## src/rtl/btn_pkg.sv

```systemverilog
// Shared definitions for the button press classifier.
// Holds the classifier state encoding and the default timing parameters
// (prescaler width, long-press length, double-press gap).
package btn_pkg;

  localparam int N_DEF          = 19;   // 2^19 cycles ~ 10 ms at 50 MHz
  localparam int LONG_TICKS_DEF = 100;  // ~1 s hold for a long press
  localparam int DBL_TICKS_DEF  = 30;   // ~300 ms release gap for a double

  typedef enum logic [2:0] {
    IDLE   = 3'd0,
    PRESS1 = 3'd1,
    HELD   = 3'd2,
    GAP    = 3'd3,
    PRESS2 = 3'd4
  } state_t;

endpackage

```

## src/rtl/press_classifier_if.sv

```systemverilog
// Signal bundle between the press classifier and its environment.
//   db        : debounced button level into the classifier
//   short_p   : one-cycle pulse, single short press
//   long_p    : one-cycle pulse, press held for LONG_TICKS
//   double_p  : one-cycle pulse, second press of a double press
//   evt_cnt   : 8-bit wrapping count of emitted pulses
//   busy      : classifier is not in IDLE
//   state     : current classifier state, for observation only
// Handshake: there is no valid/ready pair here. db is a level sampled every
// cycle; each pulse output is a single-cycle strobe with no backpressure, so
// the consumer must take it in the cycle it is high.
interface press_classifier_if;
  import btn_pkg::*;

  logic       db;
  logic       short_p;
  logic       long_p;
  logic       double_p;
  logic [7:0] evt_cnt;
  logic       busy;
  state_t     state;

  modport master (
    output db,
    input  short_p, long_p, double_p, evt_cnt, busy, state
  );

  modport slave (
    input  db,
    output short_p, long_p, double_p, evt_cnt, busy, state
  );

endinterface

```

## src/rtl/tick_gen.sv

```systemverilog
// Free-running prescaler producing a timing tick.
//   clk   : clock
//   reset : synchronous active-high reset, clears the prescaler
//   tick  : high for one cycle every 2^N cycles (when the count is all ones)
module tick_gen
  import btn_pkg::*;
#(
  parameter int N = N_DEF
) (
  input  logic clk,
  input  logic reset,
  output logic tick
);

  logic [N-1:0] q;

  always_ff @(posedge clk) begin
    if (reset) q <= '0;
    else       q <= q + N'(1);
  end

  assign tick = (q == {N{1'b1}});

endmodule

```

## src/rtl/press_classifier.sv

```systemverilog
// Classifies debounced button activity into short, long and double presses.
//   clk   : clock, all logic on the rising edge
//   reset : synchronous active-high reset
//   bus   : press_classifier_if.slave (db in; pulses, evt_cnt, busy, state out)
// Timing is measured in prescaler ticks from tick_gen. hcnt counts hold ticks
// in PRESS1 and release-gap ticks in GAP.
module press_classifier
  import btn_pkg::*;
#(
  parameter int N          = N_DEF,
  parameter int LONG_TICKS = LONG_TICKS_DEF,
  parameter int DBL_TICKS  = DBL_TICKS_DEF
) (
  input  logic                clk,
  input  logic                reset,
  press_classifier_if.slave   bus
);

  localparam int HMAX = (LONG_TICKS > DBL_TICKS) ? LONG_TICKS : DBL_TICKS;
  localparam int HW   = (HMAX > 1) ? $clog2(HMAX) : 1;
  localparam logic [HW-1:0] LONG_LAST = HW'(LONG_TICKS - 1);
  localparam logic [HW-1:0] DBL_LAST  = HW'(DBL_TICKS - 1);

  logic          tick;
  logic          db_d;
  logic          rise;
  logic          fall;
  state_t        state;
  logic [HW-1:0] hcnt;
  logic          short_r;
  logic          long_r;
  logic          double_r;
  logic [7:0]    evt_cnt;

  tick_gen #(.N(N)) u_tick_gen (
    .clk   (clk),
    .reset (reset),
    .tick  (tick)
  );

  assign rise = bus.db & ~db_d;
  assign fall = ~bus.db & db_d;

  // Edges are tested before tick in every state, so an edge landing on the
  // expiring tick wins. db_d resets high so a press held through reset is not
  // seen as a rise until it is released and pressed again.
  always_ff @(posedge clk) begin
    if (reset) begin
      state    <= IDLE;
      hcnt     <= '0;
      db_d     <= 1'b1;
      short_r  <= 1'b0;
      long_r   <= 1'b0;
      double_r <= 1'b0;
      evt_cnt  <= 8'd0;
    end else begin
      db_d     <= bus.db;
      short_r  <= 1'b0;
      long_r   <= 1'b0;
      double_r <= 1'b0;
      case (state)
        IDLE: begin
          if (rise) begin
            hcnt  <= '0;
            state <= PRESS1;
          end
        end
        PRESS1: begin
          if (fall) begin
            hcnt  <= '0;
            state <= GAP;
          end else if (tick) begin
            if (hcnt == LONG_LAST) begin
              long_r  <= 1'b1;
              evt_cnt <= evt_cnt + 8'd1;
              state   <= HELD;
            end else begin
              hcnt <= hcnt + HW'(1);
            end
          end
        end
        HELD: begin
          if (fall) state <= IDLE;
        end
        GAP: begin
          if (rise) begin
            double_r <= 1'b1;
            evt_cnt  <= evt_cnt + 8'd1;
            state    <= PRESS2;
          end else if (tick) begin
            if (hcnt == DBL_LAST) begin
              short_r <= 1'b1;
              evt_cnt <= evt_cnt + 8'd1;
              state   <= IDLE;
            end else begin
              hcnt <= hcnt + HW'(1);
            end
          end
        end
        PRESS2: begin
          if (fall) state <= IDLE;
        end
        default: state <= IDLE;
      endcase
    end
  end

  assign bus.short_p  = short_r;
  assign bus.long_p   = long_r;
  assign bus.double_p = double_r;
  assign bus.evt_cnt  = evt_cnt;
  assign bus.busy     = (state != IDLE);
  assign bus.state    = state;

endmodule

```

## src/flat_wrapper.sv

```systemverilog
// flat-port wrapper written by rule: the top's interface ports become plain ports
module press_classifier_flat import btn_pkg::*;
#(
  parameter int N          = N_DEF,
  parameter int LONG_TICKS = LONG_TICKS_DEF,
  parameter int DBL_TICKS  = DBL_TICKS_DEF
)
  (clk, reset, bus_db, bus_short_p, bus_long_p, bus_double_p, bus_evt_cnt, bus_busy, bus_state);
  press_classifier_if bus_i ();
  input  logic clk;
  input  logic reset;
  input wire logic [$bits(bus_i.db)-1:0] bus_db;
  output wire logic [$bits(bus_i.short_p)-1:0] bus_short_p;
  output wire logic [$bits(bus_i.long_p)-1:0] bus_long_p;
  output wire logic [$bits(bus_i.double_p)-1:0] bus_double_p;
  output wire logic [$bits(bus_i.evt_cnt)-1:0] bus_evt_cnt;
  output wire logic [$bits(bus_i.busy)-1:0] bus_busy;
  output wire logic [$bits(bus_i.state)-1:0] bus_state;
  assign bus_i.db = bus_db;
  assign bus_short_p = bus_i.short_p;
  assign bus_long_p = bus_i.long_p;
  assign bus_double_p = bus_i.double_p;
  assign bus_evt_cnt = bus_i.evt_cnt;
  assign bus_busy = bus_i.busy;
  assign bus_state = bus_i.state;
  press_classifier #(.N(N), .LONG_TICKS(LONG_TICKS), .DBL_TICKS(DBL_TICKS)) u_core (.clk(clk), .reset(reset), .bus(bus_i));
endmodule
```

## config.mk

```make
export PLATFORM = asap7
export DESIGN_NAME = press_classifier_flat
export DESIGN_NICKNAME = d
export VERILOG_FILES = /design/src/rtl/btn_pkg.sv /design/src/rtl/press_classifier_if.sv /design/src/rtl/tick_gen.sv /design/src/rtl/press_classifier.sv /design/src/flat_wrapper.sv
export SDC_FILE = /design/constraint.sdc
export NUM_CORES = 1
export LEC_CHECK = 0
export BUFFER_PORTS_ARGS = -buffer_cell BUFx2_ASAP7_75t_R
export CAP_MARGIN = 10
export CORE_UTILIZATION = 64
export CORNER = TC
export DETAILED_ROUTE_END_ITERATION = 7
export PLACE_DENSITY = 0.87
export SLEW_MARGIN = 40
export SYNTH_ARGS = -nofsm -noshare
export SYNTH_HDL_FRONTEND = slang
export SYNTH_SLANG_ARGS = --single-unit
export TNS_END_PERCENT = 20
```

## constraint.sdc

```tcl
# times in ps, capacitances in fF
create_clock -name clk -period 720 [get_ports clk]
set_clock_uncertainty 10 [all_clocks]
set_input_delay 72 -clock clk [delete_from_list [all_inputs] [get_ports clk]]
set_output_delay 72 -clock clk [all_outputs]
set_load 3 [all_outputs]
```

==> summary.md, run 1 <==
| Metric | Value |
|---|---|
| Post-synthesis cell count | roughly 240 |
| Adder-cell share of the synthesized area | 0 |
| Clk buf depth | 2 |
| Area share of and/or/nand/nor cells after synthesis | 0.305 |
| FILL cells | 262 |
| PD cells | about 3700 nW/um2 |
| Main area contributors after synthesis | DFFHQNx1 37%, AOI21x1 5.1%, OR4x1 4.1% |
| Yosys reg bits | approximately 40 |
| Residual overflow from global routing | 0 |
| Post-DP HPWL | between 300 and 400 um |
| Post-CTS Resized | 0 |
| CTS buffer count | 5 |
| Worst Path Arrival | roughly 380 ps |
| ANT cells | 0 |
| RSZ-0062 raised after global routing | false |
| Pint | about 86 uW |
| Clock transition at path regs | 42 ps |
| Setup CP Type | flip-flop to flip-flop |
| Type of the most critical hold path | primary input to flip-flop |
| TritonRoute pass-1 iters | 4 |
| Final slew viol count | 0 |
| Largest family of logic cells by synthesized area | simple AND/OR/NAND/NOR gates |
| Setup violators final | 0 |
| Status | finished clean |
| Post-route ant nets | 0 |
| Post-synth cell types | 37 |
| Clk pwr share | 0.265 |
| Post-CTS Setup Inserts | 0 |
| Final hold violation count | 0 |
| Clk Latency, worst-skew pair | around 56 ps |
| Die area | ~83 um2 |
| Leak | between 0.03 and 0.04 uW |
| Commonest non-fill, non-tap cell in the layout | DFFHQNx1 |
| Chip Width | approximately 9 um |
| Max-cap violation count | 0 |
| CP endpoint kind | flip-flop |
| Net Count, Synth | around 250 |
| First-pass GRT wire length | just over 800 um |
| Core footprint | a little under 50 um2 |
| DR vias | approximately 2100 |
| Commonest non-fill, non-tap cells in the layout | 41 x DFFHQNx1, 23 x INVx1, 22 x BUFx2 |
| Final Critical Period | around 340 ps |
| Clk sink count | 41 |
| IO buf count | 17 |
| Share of layout cells above drive strength 1 | 0.289 |
| CTS Hold Bufs | 0 |
| Die Ht | just over 9 um |
| H-tree levels | 2 |
| Final instance area | 34.3 um2 |
| Global Route Usage Sum | 0.0764 |
| Worst VDD drop | ~0.00085 V |
| Area Growth Syn to Fin | 6.28% |
| CP required | ~750 ps |
| Top Ports | 18 |
| Via-per-instance ratio | between 6 and 7 |
| Initial Util | 0.650 |
| Slew margin rel. | 0.468 |
| Reg power frac | 0.562 |
| Switching Share | 0.318 |
| Leading area contributor after synthesis | DFFHQNx1 |
| Vias in the first global route | just under 2000 |
| Post-layout util | 0.691 |
| Clock root cell | BUFx2 |
| # placed instances | 300 |
| DRT iter0 DRCs | 31 |
| CP startpoint kind | flip-flop |
| Sequential area share after synthesis | 0.371 |
| Max Fclk | a little under 3 GHz |
| CTS tree | built |
| Row Count | 26 |
| Critical path fanouts, max | 8 |
| DP Area | between 30 and 40 um2 |
| Post-Syn Area per Cell | between 0.1 and 0.15 um2 |
| Remaining DRCs | 0 |
| Post-synthesis compound-gate area fraction | 0.200 |
| Fin nets | ~260 |
| WL/cell | around 1.5 um |
| Synth top area share | 0.371 |
| Fin cells | ~310 |
| Setup TNS | 0 ps |
| Routability cong. | slightly above 0.5 |
| XOR/XNOR Fraction of Synth Area | 0.0447 |
| Final WL | around 460 um |
| Combinational power share | 0.173 |
| Least-Margin Pin Slew | 170 ps |
| Synthesis Warnings | 1 |
| Period Utilization, post-route | 0.476 |
| Psw | 40.1 uW |
| Pin count of the biggest net entering global routing | 26 |
| Area of the mapped netlist | between 30 and 40 um2 |
-- path summary, 6_finish.rpt --
check / start / to / slack (ps) / cells past startpoint
worst min register to register: u_core.bus.evt_cnt[5] / u_core.bus.evt_cnt[5] / 50 / 1
worst max register to register: u_core.u_tick_gen.q[0] / u_core.hcnt[2] / 378 / 6
worst max-delay path: u_core.u_tick_gen.q[0] / u_core.hcnt[2] / 378 / 6
worst min-delay path: bus_db / u_core.db_d / 28 / 2
-- registers in the layout, summed over array words and instances, names as in the netlist --
name                 cells
u_core.bus.long_p        1
u_core.bus.double_p      1
u_core.bus.short_p       1
u_core.bus.evt_cnt       8
u_core.db_d              1
u_core.hcnt              7
u_core.u_tick_gen.q     19
u_core.bus.state         3
-- synth_stat cells, drive strengths merged --
master and number:
DFFHQN 41, INV 26, AND2 16, OR3 16, NOR2 15, AOI21 14
AO21 13, BUF 13, OR4 13, AND3 12, OAI21 11, OR2 8
OR5 8, XOR2 7, NAND2 6, AND4 5, AND5 3, AO31 3
OA21 3, AOI221 2, OA211 2, XNOR2 2, AO221 1, AO22 1
AO32 1, AOI22 1, OA31 1
-- layout make-up --
cell class / count / area (um2) / area share
Multi-Input combinational cell: 164 / 17.7 / 0.517
Sequential cell: 41 / 12.0 / 0.349
Tap cell: 52 / 1.52 / 0.0442
Timing Repair Buffer: 17 / 1.24 / 0.0361
Inverter: 26 / 1.22 / 0.0357
Clock buffer: 5 / 0.365 / 0.0106
Clock inverter: 3 / 0.262 / 0.00765
-- cell families (layout without fill, tap and decap cells) --
logic type	count (synthesis)	in the layout
compound gates	53	53
xor+xnor	9	9
buf+inv	39	51
flops	41	41
simple gates	102	102
-- power by group through the flow --
| stage | registers, uW | logic [uW] | clock network (uW) |
|---|---|---|---|
| 6_report | 70.9 | 21.8 | 33.4 |
| 3_3_place_gp | 74.0 | 21.7 | 0 |
| 3_5_place_dp | 74.0 | 21.8 | 0 |
| 5_1_grt | 71.0 | 22.9 | 35.5 |
| 4_1_cts | 70.9 | 21.8 | 33.7 |
| 2_1_floorplan | 72.7 | 22.6 | 0 |
-- metrics by stage --
stage,total power [uW],setup slack [ps],hold slack [ps]
after floorplan,95.3,407,46.5
after global placement,95.6,383,50.1
after detailed placement,95.8,382,51.1
after CTS,126,379,26.4
after global routing,129,371,25.3
final,126,378,27.5
-- per-layer routing --
layer / GRT usage / vias up / wire [um]
M1: - / 880 / -
M2: 0.178 / 1126 / 186
M3: 0.147 / 103 / 225
M4: 0.0277 / 13 / 41
M5: 0.0193 / 0 / 9
M6: 0 / 0 / 0
M7: 0 / - / 0
-- worst max-delay path, stage by stage, from the launching register on --
cell,delay [ps]
DFFHQNx1,75
OR5x1,74
NOR2x2,23
AND2x4,27
AO21x1,48
AND5x1,48
OA21x2,22
Note: power is estimated with default switching activity, not from simulation.
==> inputs of run 2 (changes only) <==
- ABC_AREA: not set -> 1
- CORE_UTILIZATION: 64 -> 55
- PLACE_DENSITY: 0.87 -> 0.79
- clock period: 720 -> 280 ps (I/O delays scaled with it)
==> summary.md, run 2 <==
| Metric | Value |
|---|---|
| Synth top area share | 0.335 (-0.0357) |
| DRT iter0 DRCs | 22 (-29%) |
| Post-DP HPWL | 428 um (+26%) |
| Asr flop ratio synth | 0 (unchanged) |
| Post-layout util | 0.698 (+0.00726) |
| CTS buffer count | 5 (unchanged) |
| Global Route Usage Sum | 0.0731 (-0.00332) |
| DR vias | 2439 (+15%) |
| Remaining DRCs | 0 (unchanged) |
| Net Count, Synth | 294 (+19%) |
| Final Critical Period | 290 ps (-52.9 ps) |
| Die Ht | 10.1 um (+11%) |
| M3 WL post-DR | 280 um (+24%) |
| Setup violators final | 17 (+17) |
| Share of layout cells above drive strength 1 | 0.352 (+0.0629) |
| Clk sink count | 41 (unchanged) |
| Setup ws final | -9.57 ps (-387 ps) |
| Residual overflow from global routing | 0 (unchanged) |
| Initial Util | 0.571 (-0.0792) |
| Area of the mapped netlist | 35.7 um2 (+11%) |
| Most common flop cell mapped by yosys | DFFHQNx1 |
| Vias in the first global route | 2367 (+20%) |
| DP Area | 42.0 um2 (+25%) |
| Buffers & Inverters on Critical Path | 2 (+2) |
| CP Cell Sequence | NOR2x1 > NAND2x1 > NOR2x2 > NAND2x2 > NOR2x2 > AO21x2 > BUFx6f > BUFx6f > NAND3x1 > AOI21x1 |
| Biggest regs | u_core.u_tick_gen.q x19, u_core.bus.evt_cnt x8, u_core.hcnt x7 |
| Max-cap violation count | 0 (unchanged) |
| Main area contributors after synthesis | DFFHQNx1 33%, NAND2x1 11%, NOR2x1 9.1% |
| CP startpoint kind | flip-flop |
| ANT cells | 0 (unchanged) |
| Total chip power | 540 uW (+330%) |
| Area Growth Syn to Fin | 22.3% |
| Post-synth cell types | 26 (-30%) |
| Row Count | 29 (+12%) |
| Slew margin rel. | 0.767 (+0.299) |
| Sequential area share after synthesis | 0.335 (-0.0357) |
| Top Ports | 18 (unchanged) |
| Leading area contributor after synthesis | DFFHQNx1 |
| Least-Margin Pin Slew | 74.5 ps (-95.8 ps) |
| RSZ-0062 raised after global routing | true |
| Final WL | 558 um (+21%) |
| Crit path max-delay family | simple AND/OR/NAND/NOR gates |
| CP required | 323 ps (-431 ps) |
| Clk buf depth | 2 (unchanged) |
| Crit path largest cell delay | 64 ps (-11 ps) |
| Setup CP Type | flip-flop to flip-flop |
| First-pass GRT wire length | 975 um (+21%) |
| Status | finished, violations left |
| H-tree levels | 2 (unchanged) |
| Reg with most FFs | u_core.u_tick_gen.q |
| Yosys reg bits | 41 (unchanged) |
| Synthesis Warnings | 1 (unchanged) |
| Via-per-instance ratio | 5.86 (-15%) |
| Critical path fanouts, max | 5 (-3) |
| IO buf count | 17 (unchanged) |
| Clock root cell | BUFx2 |
| Worst VDD drop | 0.00372 V (+340%) |
| CP endpoint kind | flip-flop |
| Post-route ant nets | 0 (unchanged) |
| Clk Latency, worst-skew pair | 56 ps (about the same) |
| Post-synth top cells | 43 x NAND2x1, 42 x INVx1, 41 x DFFHQNx1 |
| Leak | 0.0429 uW (+41%) |
| Period Utilization, post-route | 1.03 (+0.559) |
| Final hold violation count | 0 (unchanged) |
| Pin count of the biggest net entering global routing | 22 (-15%) |
| Max Fclk | 3.45 GHz (+18%) |
| Final instance area | 43.7 um2 (+27%) |
| PD cells | 12400 nW/um2 (+240%) |
| Commonest non-fill, non-tap cells in the layout | 42 x NAND2x1, 42 x BUFx3, 41 x INVx1 |
| WL M2 | 224 um (+20%) |
| Failing checks | setup timing |
| Die area | 101 um2 (+22%) |
| Routability cong. | 0.563 (+9.3%) |
| Clock transition at path regs | 42 ps (about the same) |
| Fin nets | 360 (+40%) |
| Final slew viol count | 0 (unchanged) |
| Worst Path Arrival | 332 ps (-43 ps) |
| CTS tree | built |
| Post-Syn Area per Cell | 0.123 um2 (-7.2%) |
| DR WL M4 | 40 um (-2.4%) |
| Post-synthesis cell count | 291 (+19%) |
| WL/cell | 1.34 um (-11%) |
| Core footprint | 62.6 um2 (+26%) |
| Max reg flops | 19 (unchanged) |
| Chip Width | 10.1 um (+11%) |
| Dpl ws | -3.28 ps (-385 ps) |
| Type of the most critical hold path | primary input to flip-flop |
| Slowest cell on the critical path | DFFHQNx1 |
| Most common cell in the netlist | NAND2x1 |
| TritonRoute pass-1 iters | 4 (unchanged) |
-- run 2: cell types whose count changed in the layout (fill, tap and decap cells not counted), sizes merged, moves of 7 or more --
cell	previous run	this run
OR5	8	0
BUF	22	73
AND3	12	21
AO21	13	5
INV	29	46
NAND2	6	49
OR3	16	5
OR4	13	0
NOR2	15	43
AND2	16	9
NAND3	0	13
-- run 2: stage by stage --
| stage | hold slack, ps | std cells | TNS (ps) |
|---|---|---|---|
| 2_1_floorplan | 28.7 | 291 | -134 |
| 3_3_place_gp | 49.8 | 402 | 0 |
| 3_5_place_dp | 49.9 | 402 | -18.2 |
| 4_1_cts | 2.46 | 415 | -37.8 |
| 5_1_grt | 1.85 | 416 | -280 |
| 6_report | 4.58 | 416 | -86.3 |
-- run 2: worst paths after layout --
check / from / to / slack (ps) / cells past startpoint
worst max-delay path: u_core.u_tick_gen.q[4] / u_core.bus.evt_cnt[4] / -10 / 10
worst min-delay path: reset / u_core.u_tick_gen.q[18] / 5 / 4
worst max register to register: u_core.u_tick_gen.q[4] / u_core.bus.evt_cnt[4] / -10 / 10
worst min register to register: u_core.u_tick_gen.q[13] / u_core.u_tick_gen.q[13] / 57 / 2
-- run 2: layout make-up --
type	count	area, um2
clock buffers	7	0.685
flip-flops and latches	41	12.0
clock inverters	1	0.102
repair buffers	66	5.69
well taps	58	1.69
multi-input cells	198	21.5
inverters	45	2.04
fillers	320	18.9
-- run 2: logic make-up (layout without fill, tap and decap cells) --
family                 count (synthesis)  in the layout  share of synthesized area
AO/OA/AOI/OAI                         44             44                      0.142
flip-flops                            41             41                      0.335
AND/OR/NAND/NOR                      144            144                      0.403
XOR/XNOR                              10             10                     0.0449
buffers and inverters                 52            119                     0.0755
-- run 2: routing by layer --
metal  track usage  share of wire
M2           0.160           0.40
M3           0.152           0.50
M4          0.0235          0.072
M5          0.0178          0.022
M6               0              0
M7               0              0
-- run 2: power breakdown --
| part | total (uW) | switching [uW] | internal, uW |
|---|---|---|---|
| Sequential | 205 | 12.5 | 193 |
| Clock | 103 | 60.9 | 42.0 |
| Combinational | 232 | 142 | 90.3 |
-- run 2: tightest hold or removal path, delay by kind of cell --
family / cells / cell delay [ps]
simple gates: 1 / 18
buf+inv: 3 / 43
-- run 2: repair_timing --
action                     in CTS  in global routing
setup buffers                   2                  1
hold endpoints to repair        4                  0
gates resized for setup         3                  3
pin swaps                       7                  7
hold buffers                    3                  0
setup endpoints to repair      17                 19
==> inputs of run 3 (changes only) <==
- BUFFER_PORTS_ARGS: -buffer_cell BUFx2_ASAP7_75t_R -> -buffer_cell BUFx4_ASAP7_75t_R
==> summary.md, run 3 (same netlist as run 2, synthesis figures left out) <==
| Metric | Value |
|---|---|
| Max reg flops | 19 (unchanged) |
| Commonest non-fill, non-tap cells in the layout | 43 x BUFx3, 42 x NAND2x1, 40 x INVx1, 40 x DFFHQNx1, 35 x NOR2x1 |
| Clk Latency, worst-skew pair | 57 ps (+2 ps) |
| Via-per-instance ratio | 5.93 (+1.1%) |
| DRT iter0 DRCs | 44 (+100%) |
| Combinational power share | 0.447 (+0.017) |
| Dpl ws | -9.64 ps (-6.37 ps) |
| FILL cells | 331 (+3.4%) |
| Clock root cell | BUFx2 |
| Status | finished, violations left |
| RSZ-0062 raised after global routing | true |
| Share of layout cells above drive strength 1 | 0.350 (-0.00182) |
| Vias in the first global route | 2440 (+3.1%) |
| # placed instances | 399 (-0.75%) |
| Pin count of the biggest net entering global routing | 18 (-18%) |
| Max Fclk | 3.45 GHz (-0.21%) |
| Biggest regs | u_core.u_tick_gen.q x19, u_core.bus.evt_cnt x8, u_core.hcnt x7 |
| CP required | 311 ps (-12 ps) |
| TritonRoute pass-1 iters | 2 (-2) |
| Final hold violation count | 0 (unchanged) |
| Worst VDD drop | 0.00305 V (-18%) |
| Global Route Usage Sum | 0.0752 (+0.00215) |
| Psw | 220 uW (+2.3%) |
| PD cells | 12100 nW/um2 (-1.9%) |
| Clk buf depth | 2 (unchanged) |
| CP startpoint kind | flip-flop |
| CP endpoint kind | flip-flop |
| Routability cong. | 0.532 (-5.4%) |
| Setup CP Type | flip-flop to flip-flop |
| Fin cells | 415 (-0.24%) |
| ANT cells | 0 (unchanged) |
| Slew margin rel. | 0.759 (-0.00842) |
| Setup violators final | 18 (+1) |
| Fin nets | 359 (-0.28%) |
| Die area | 101 um2 (unchanged) |
| Hold Path Depth | 3 (-1) |
| IO buf count | 17 (unchanged) |
| Least-Margin Pin Slew | 77.2 ps (+2.69 ps) |
| Initial Util | 0.571 (unchanged) |
| H-tree levels | 2 (unchanged) |
| Reg2reg path depth | 10 (unchanged) |
| DR vias | 2459 (+0.82%) |
| Commonest non-fill, non-tap cell in the layout | BUFx3 |
| Clock transition at path regs | 45 ps (+3 ps) |
| WHS | 3.27 ps (-1.31 ps) |
| Reg with most FFs | u_core.u_tick_gen.q |
| Leak | 0.0441 uW (+2.8%) |
| Remaining DRCs | 0 (unchanged) |
| Post-route ant nets | 0 (unchanged) |
| Max-cap violation count | 0 (unchanged) |
| Row Count | 29 (unchanged) |
| Switching Share | 0.413 (+0.0152) |
| Worst Path Arrival | 321 ps (-11 ps) |
| Final Critical Period | 290 ps (+0.599 ps) |
| Setup ws final | -10.2 ps (-0.599 ps) |
| Setup TNS | -113 ps (-26.7 ps) |
| Type of the most critical hold path | primary input to flip-flop |
| Period Utilization, post-route | 1.04 (+0.00214) |
| Chip Width | 10.1 um (unchanged) |
| Pint | 312 uW (-3.9%) |
| Reg power frac | 0.386 (+0.006) |
| Final WL | 579 um (+3.8%) |
| Die Ht | 10.1 um (unchanged) |
| CTS buffer count | 5 (unchanged) |
| Clk pwr share | 0.167 (-0.024) |
| CTS tree | built |
| WL/cell | 1.40 um (+4.0%) |
| Core footprint | 62.6 um2 (unchanged) |
| Failing checks | setup timing |
| Critical path fanouts, max | 4 (-1) |
| Top Ports | 18 (unchanged) |
| Final slew viol count | 0 (unchanged) |
| Post-DP HPWL | 433 um (+1.1%) |
| First-pass GRT wire length | 996 um (+2.2%) |
| Residual overflow from global routing | 0 (unchanged) |
| Area Growth Syn to Fin | 22.9% |
| Post-layout util | 0.701 (+0.00326) |
| Clk sink count | 41 (unchanged) |
-- run 3: metal layers --
| layer | routed length [um] | track usage |
|---|---|---|
| M7 | 0 | 0 |
| M6 | 0 | 0 |
| M5 | 14 | 0.0211 |
| M4 | 37 | 0.0219 |
| M3 | 290 | 0.153 |
| M2 | 237 | 0.168 |
-- run 3: worst paths after layout --
kind,start,end,slack [ps]
setup / recovery,u_core.u_tick_gen.q[8],u_core.bus.state[1],-10
hold / removal,bus_db,u_core.db_d,3
setup reg to reg,u_core.u_tick_gen.q[8],u_core.bus.state[1],-10
hold reg to reg,u_core.u_tick_gen.q[13],u_core.u_tick_gen.q[13],56
-- run 3: stage by stage --
step | area (um2) | total power [uW]
6_report | 43.9 | 532
3_5_place_dp | 42.1 | 446
3_3_place_gp | 42.1 | 444
2_1_floorplan | 35.8 | 393
4_1_cts | 43.1 | 528
5_1_grt | 43.9 | 550
-- run 3: timing repair --
action / in CTS / in global routing
cloned: 0 / 1
pin swaps: 11 / 19
resized for setup: 1 / 9
setup buffers: 3 / 3
setup endpoints to repair: 18 / 19
endpoints found under the hold margin: 2 / 0
hold buffers: 1 / 0
-- run 3: cell type report --
class	count	area, um2	share of cell area
clock buffers	5	0.365	0.00831
clock inverters	3	0.262	0.00598
well taps	58	1.69	0.0386
inverters	45	2.07	0.0472
repair buffers	64	6.01	0.137
multi-input cells	199	21.5	0.490
flip-flops and latches	41	12.0	0.273
-- run 3: power by group through the flow --
stage / logic (uW) / registers [uW] / clock network, uW
2_1_floorplan: 179 / 214 / 0
3_3_place_gp: 231 / 213 / 0
3_5_place_dp: 233 / 213 / 0
4_1_cts: 233 / 205 / 90.5
5_1_grt: 249 / 206 / 95.4
6_report: 238 / 205 / 89.1
-- run 3: worst max-delay path, cell delays in order (launching register included) --
cell and delay, ps:
DFFHQNx1 65, NOR2x1 23, NAND2x1 22, NOR2x2 19, NAND2x2 19, NOR2x2 15
AO21x2 39, BUFx6f 26, INVx3 9, OAI21x1 10, AOI21x1 13
